===== src/rtl/regfile_wb_2r1w_pkg.sv =====
// regfile_wb_2r1w_pkg: shared widths, constants and write-back request type for regfile_wb_2r1w
package regfile_wb_2r1w_pkg;
    localparam int DATA_W_DEF = 32;
    localparam int ADDR_W_DEF = 5;
    localparam int NUM_REGS = 2 ** ADDR_W_DEF;
    localparam logic [ADDR_W_DEF-1:0] ZERO_REG = 5'd0;

    typedef struct packed {
        logic                  we;
        logic [ADDR_W_DEF-1:0] addr;
        logic [DATA_W_DEF-1:0] data;
    } wb_req_t;
endpackage


===== src/rtl/regfile_wb_2r1w_wb_pend_buf.sv =====
// wb_pend_buf: one-entry write-back capture register between the dest-select mux and the array
module wb_pend_buf
    import regfile_wb_2r1w_pkg::*;
#(
    parameter int DATA_W = DATA_W_DEF,
    parameter int ADDR_W = ADDR_W_DEF
) (
    input  logic              clk,
    input  logic              rst_n,
    input  logic              we,
    input  logic [ADDR_W-1:0] wr_addr,
    input  logic [DATA_W-1:0] wr_data,
    output logic              pend_valid,
    output logic [ADDR_W-1:0] pend_addr,
    output logic [DATA_W-1:0] pend_data
);
    always_ff @(posedge clk or negedge rst_n) begin
        if (!rst_n) begin
            pend_valid <= 1'b0;
            pend_addr  <= '0;
            pend_data  <= '0;
        end else begin
            pend_valid <= we;
            if (we) begin
                pend_addr <= wr_addr;
                pend_data <= wr_data;
            end
        end
    end
endmodule


===== src/rtl/regfile_wb_2r1w.sv =====
// regfile_wb_2r1w: 32-entry 2-read/1-write register file behind a one-entry write-back buffer.
// Define REGFILE_WB_FORWARD_EN to bypass pending data to the read ports instead of flagging a hazard.
module regfile_wb_2r1w
    import regfile_wb_2r1w_pkg::*;
#(
    parameter int DATA_W = DATA_W_DEF,
    parameter int ADDR_W = ADDR_W_DEF,
    parameter logic [DATA_W-1:0] RESET_VAL = '0
) (
    input  logic              clk,
    input  logic              rst_n,
    input  logic              we,
    input  logic [ADDR_W-1:0] wr_addr,
    input  logic [DATA_W-1:0] wr_data,
    input  logic [ADDR_W-1:0] rd_addr1,
    input  logic [ADDR_W-1:0] rd_addr2,
    output logic [DATA_W-1:0] rd_data1,
    output logic [DATA_W-1:0] rd_data2,
    output logic              rd_hazard1,
    output logic              rd_hazard2,
    output logic              pend_valid
);
    localparam int N = 2 ** ADDR_W;

    logic [ADDR_W-1:0] pend_addr;
    logic [DATA_W-1:0] pend_data;
    logic [DATA_W-1:0] mem [N];
    logic              m1, m2;

    wb_pend_buf #(.DATA_W(DATA_W), .ADDR_W(ADDR_W)) u_pend (
        .clk       (clk),
        .rst_n     (rst_n),
        .we        (we),
        .wr_addr   (wr_addr),
        .wr_data   (wr_data),
        .pend_valid(pend_valid),
        .pend_addr (pend_addr),
        .pend_data (pend_data)
    );

    // commit drains the old buffer contents on the same edge the buffer refills
    always_ff @(posedge clk or negedge rst_n) begin
        if (!rst_n) begin
            for (int i = 0; i < N; i++) mem[i] <= RESET_VAL;
        end else if (pend_valid && pend_addr != '0) begin
            mem[pend_addr] <= pend_data;
        end
    end

    assign m1 = pend_valid && pend_addr == rd_addr1 && rd_addr1 != '0;
    assign m2 = pend_valid && pend_addr == rd_addr2 && rd_addr2 != '0;

`ifdef REGFILE_WB_FORWARD_EN
    assign rd_data1   = rd_addr1 == '0 ? '0 : m1 ? pend_data : mem[rd_addr1];
    assign rd_data2   = rd_addr2 == '0 ? '0 : m2 ? pend_data : mem[rd_addr2];
    assign rd_hazard1 = 1'b0;
    assign rd_hazard2 = 1'b0;
`else
    // stale array value is returned; the hazard tells upstream to stall one cycle
    assign rd_data1   = rd_addr1 == '0 ? '0 : mem[rd_addr1];
    assign rd_data2   = rd_addr2 == '0 ? '0 : mem[rd_addr2];
    assign rd_hazard1 = m1;
    assign rd_hazard2 = m2;
`endif
endmodule


===== config.mk =====
export PLATFORM = asap7
export DESIGN_NAME = regfile_wb_2r1w
export DESIGN_NICKNAME = d
export VERILOG_FILES = /design/src/rtl/regfile_wb_2r1w_pkg.sv /design/src/rtl/regfile_wb_2r1w_wb_pend_buf.sv /design/src/rtl/regfile_wb_2r1w.sv
export SDC_FILE = /design/constraint.sdc
export NUM_CORES = 2
export LEC_CHECK = 0
export BUFFER_PORTS_ARGS = -buffer_cell BUFx2_ASAP7_75t_R
export CORE_MARGIN = 1.5
export CORE_UTILIZATION = 60
export CORNER = WC
export CTS_CLUSTER_DIAMETER = 25
export DETAILED_ROUTE_END_ITERATION = 7
export GPL_TIMING_DRIVEN = 0
export PLACE_DENSITY = 0.79
export REMOVE_ABC_BUFFERS = 1
export SLEW_MARGIN = 10
export SYNTH_ARGS = -nofsm -noshare
export SYNTH_HDL_FRONTEND = slang
export SYNTH_HIERARCHICAL = 1
export SYNTH_MINIMUM_KEEP_SIZE = 0
export SYNTH_SLANG_ARGS = --single-unit

===== constraint.sdc =====
# times in ps, capacitances in fF
create_clock -name clk -period 840 [get_ports clk]
set_input_delay 168 -clock clk [delete_from_list [all_inputs] [get_ports clk]]
set_output_delay 168 -clock clk [all_outputs]
set_load 5 [all_outputs]

Yosys cells after proc, flatten, opt, wreduce, memory -nomap -nowiden --
Index checks and enable logic that the tools add are counted.
Operators by class: multiplexer cells 11, equal/unequal tests 2, bitwise logic cells 3, magnitude comparators 4, reduce and logical (&&, ||, !) cells 11
Operators by type and width (number):
- $bwmux 1024 | 1
- $bmux 32 s5 | 2
- $mux 32 | 7
- $demux 32 s5 | 1
- $ge 6x6->1 const B | 3
- $not 5->6 | 3
- $reduce_bool 5->1 | 3
- $eq 5x5->1 | 2
- $logic_not 5->1 | 2
- $logic_and 1x1->1 | 6
- $lt 6x1->1 const B | 1
Word-level totals: output and inout bits 67, input port bits 50, word-level logic and storage cells 66, bits in registers 1062

Depth between registers and ports, before layout --
depth after elaboration 6, mapped depth 10, gate-level depth less buffers 6

By module --
Netlist, hierarchy kept.
Modules (own cells, without submodules):
- regfile_wb_2r1w | area each 924.037 um2, seq. area each 376.047 um2, cells each 6985, times used 1
- wb_pend_buf | area each 24.465 um2, seq. area each 14.405 um2, cells each 160, times used 1

Worst setup path after synthesis --
OpenSTA, ideal clock, no wires.
path type input -> output, from in rd_addr2[0], to out rd_data2[29], stages 8, arrival 500.8 ps, data required time 672.0 ps, path buffers 4, path slack 171.2 ps, path through BUFx3 -> BUFx6f -> BUFx3 -> BUFx2 -> OA211x2 -> OR3x1 -> AO31x2 -> OA22x2
Between the ends: word-level cells in the longest chain between the ends 5, elaborated cells on any way between the ends 6, classes of those cells mux: 4; bitwise: 1; reduce/logical: 1
Ends and longest elaborated chain:
- start: declaration | line regfile_wb_2r1w.sv:16 | input logic [ADDR_W-1:0] rd_addr2,
- $not 5->6 (implied by the code) | line regfile_wb_2r1w.sv:61 | assign rd_data2 = rd_addr2 == '0 ? '0 : mem[rd_addr2];
- $bmux 32 s5 | line regfile_wb_2r1w.sv:61
- $mux 32 (implied by the code) (2 in a row) | line regfile_wb_2r1w.sv:61
- $mux 32 * | line regfile_wb_2r1w.sv:61
- end: declaration | line regfile_wb_2r1w.sv:18 | output logic [DATA_W-1:0] rd_data2,
Mark *: on every way between the ends. The rest lies on a longest branch, timed or not. The select of a mux whose other input is x is not followed.

Worst setup path in the final report --
from in rd_addr2[2], to out rd_data2[1]
The elaborated chain is that of the path after synthesis.

==> results by group <==
Layout
  – Nets: 8154
  – Layout area overhead: 14.72%
  – Proportion of layout cells with a drive suffix above 1: 0.2473
  – Number of diodes: 0

Synth
  – Adder and majority cell fraction of the synthesized area: 0
  – Yosys warns: 33
  – Avg Cell Area, Syn: 0.1328 um^2
  – Sequential share of the synthesized area: 0.4117
  – FF+latch count, synth: 1030
  – Compound-Gate Fraction of Synth Area: 0.2745
  – Post-synthesis share of cell area spent on and, or, nand and nor gates: 0.2217
  – Largest family of logic cells by synthesized area: compound AO/OA/AOI/OAI gates
  – Mapped cell area: 948.5 um^2
  – Unique masters post-synth: 36
  – Cell count after synthesis: 7145
  – Post-synthesis xor/xnor area fraction: 0.001353

Drt
  – DRC: 0
  – DR iter-0 viols: 2881
  – Routed Antenna Nets: 0
  – 1st-pass router iterations: 6
  – DR WL/cell: 3.316 um
  – Vias/cell: 8.954
  – Vias: 76280
  – Final wirelength: 28250 um

STA
  – Final Cycle Share: 1.065
  – Final worst slack: -54.25 ps
  – Min Clock Period, post-route: 894.2 ps
  – RSZ-0062 raised after global routing: true
  – Final Hold Viols: 0
  – Fin. max-slew vios: 0
  – Fmax: 1118 MHz
  – Layout Skew: 19.00 ps
  – Fin Setup TNS: -502.9 ps
  – Least-Margin Pin Slew: 291.1 ps
  – Slew headroom: 0.09025
  – Final setup fails: 29

Pwr
  – Lkg Pwr: 11820 nW
  – Tot Pwr: 3.900 mW
  – Pwr dens: 3584 mW/mm^2
  – Max VDD drop: 0.002045 V

Worst setup path
  – Worst-path fanout max: 52
  – WP data required: 672 ps
  – Slowest stage delay, CP: 79 ps
  – Arr. time, crit path: 726 ps
  – CP Cell Sequence: BUFx8 > BUFx24 > CKINVDCx16 > AND2x6 > AOI221x1 > AO221x1 > OA31x2 > BUFx2
  – Startpoint types: input pin
  – Slowest CP cell: AOI221x1
  – Crit Path Category: in2out
  – WP buf/inv: 4
  – Top Family by Delay on Critical Path: compound AO/OA/AOI/OAI gates
  – CP endpoint kind: output pin

Clock network
  – CTS max path bufs: 3
  – Clk sinks: 1030
  – CTS tree: done
  – H-tree depth: 2
  – CTS clock-pin slew for the worst setup and hold paths: 25 ps
  – Clk root buf: BUFx8
  – Clock Latency Late Sink: 167 ps
  – Cts bufs inserted: 58

GRT
  – Wire length of the first global-routing pass: 39650 um
  – GRT overflow: 0
  – Pin count of the biggest net entering global routing: 68
  – Tot GR Track Use: 0.1727
  – Vias in the first global route: 65260

Die
  – Die area: 0.001828 mm^2
  – I/O Pins: 117
  – Area of the core: 0.001567 mm^2
  – Starting density of the core: 0.6054
  – Die H: 42.76 um
  – Die Width: 42.76 um
  – Rows: 146

Placement
  – Pre-CTS WS: -202.9 ps
  – HPWL Detailed: 17940 um
  – Routability cong.: 0.5730
  – PortBufs: 116

Status
  – Status: finished, violations left
  – Failing checks: negative setup slack

Worst hold path
  – Worst Hold Class: in2reg

Run
  – Max-Cap Viols: 0
[report_power, final]
part / total [mW] / internal (mW) / switching [mW]
sequential: 1.63 / 1.34 / 0.286
combinational: 1.37 / 0.751 / 0.608
clock: 0.900 / 0.492 / 0.408
total: 3.90 / 2.59 / 1.30
[cell usage after synthesis, drive strengths merged]
cell       count  area [um^2]
DFFASRHQN   1030        390.5
OA21         122        12.45
OR2            7       0.6124
AO31          16        3.732
INV          560        24.55
AND3         207        18.11
TIEHI          2      0.08748
XNOR2          8        1.283
AOI21          2       0.2333
AOI221        73        14.90
AOI22         13        1.895
OR3          265        23.18
OA33          24        3.499
AO21        1220        107.2
OA22           3       0.4374
OA31          48        10.50
OA211        731        85.26
NOR2         859        75.38
AO221        103        15.02
AO22           1       0.1312
NAND2        788        68.93
AND4           9       0.9185
OR4            2       0.2041
BUF          753        61.48
OR5           14        1.633
OAI21         44        5.132
AND2         241        21.32
[through the flow]
stage | hold slack (ps) | utilization | cells | area (um^2)
5_1_grt | 15.84 | 0.6945 | 8519 | 1088
3_5_place_dp | 101.8 | 0.6618 | 8288 | 1037
2_1_floorplan | 100.4 | - | 7420 | 932.0
4_1_cts | 0.2034 | 0.6869 | 8454 | 1076
6_report | 27.90 | 0.6945 | 8519 | 1088
3_3_place_gp | 103.1 | 0.6071 | 7902 | 951.1
[metal layers]
layer / wire, um / global-route usage / part of all wire
M5: 1134 / 0.04186 / 0.040
M3: 14100 / 0.3671 / 0.50
M6: 33 / 0.0004687 / 0.0012
M2: 7403 / 0.3895 / 0.26
M4: 5530 / 0.04451 / 0.20
M7: 40 / 0.001471 / 0.0014
[registers in the layout (all words and copies together), names as in the netlist]
name / count
u_pend/pend_addr: 5
u_pend/pend_data: 32
mem: 992
u_pend/pend_valid: 1
[path summary, 6_finish.rpt]
check	cells past startpoint	start	endpoint	slack [ps]
max	8	rd_addr2[2]	rd_data2[1]	-54
min	2	wr_addr[4]	u_pend/pend_addr[4]	28
max reg2reg	12	u_pend/pend_addr[0]	mem[113]	32
min reg2reg	2	mem[481]	mem[481]	103
max in group asynchronous	9	rst_n	mem[900]	249
min in group asynchronous	2	rst_n	u_pend/pend_data[2]	30
[repair_timing]
action	CTS	global route
cloned	34	26
setup endpoints to repair	65	59
hold buffers	0	1
pin swaps	9	25
hold endpoints to repair	0	3
setup buffers	24	39
gates resized for setup	93	58
[cell families after synthesis]
logic type	count (synthesis)
AOI/OAI and AO/OA	2400
and+or+nand+nor	2392
DFF	1030
buffers and inverters	1313
other	2
xor gates and xnor gates	8
[final cells by class]
cell class	count	area, um^2
fill	7395	478.6
multi-input combinational	4801	472.8
sequential	1030	390.5
timing repair buffer	620	116.2
tie	1030	45.05
inverter	560	26.78
clock buffer	103	25.25
tap	366	10.67
clock inverter	6	0.4811
timing repair inverter	3	0.3499
[layout by cell type, fill, tap and decap left out, drive strengths merged]
master / n
AO21: 1220
DFFASRHQN: 1030
TIEHI: 1030
NOR2: 859
NAND2: 788
OA211: 731
BUF: 723
INV: 566
OR3: 265
AND2: 242
AND3: 207
OA21: 122
AO221: 103
AOI221: 73
OA31: 48
OAI21: 44
OA33: 24
AO31: 16
OR5: 14
AOI22: 13
AND4: 9
XNOR2: 8
OR2: 7
OA22: 3
CKINVDC: 3
AOI21: 2
OR4: 2
AO22: 1
Power figures use the tool's default switching activity.
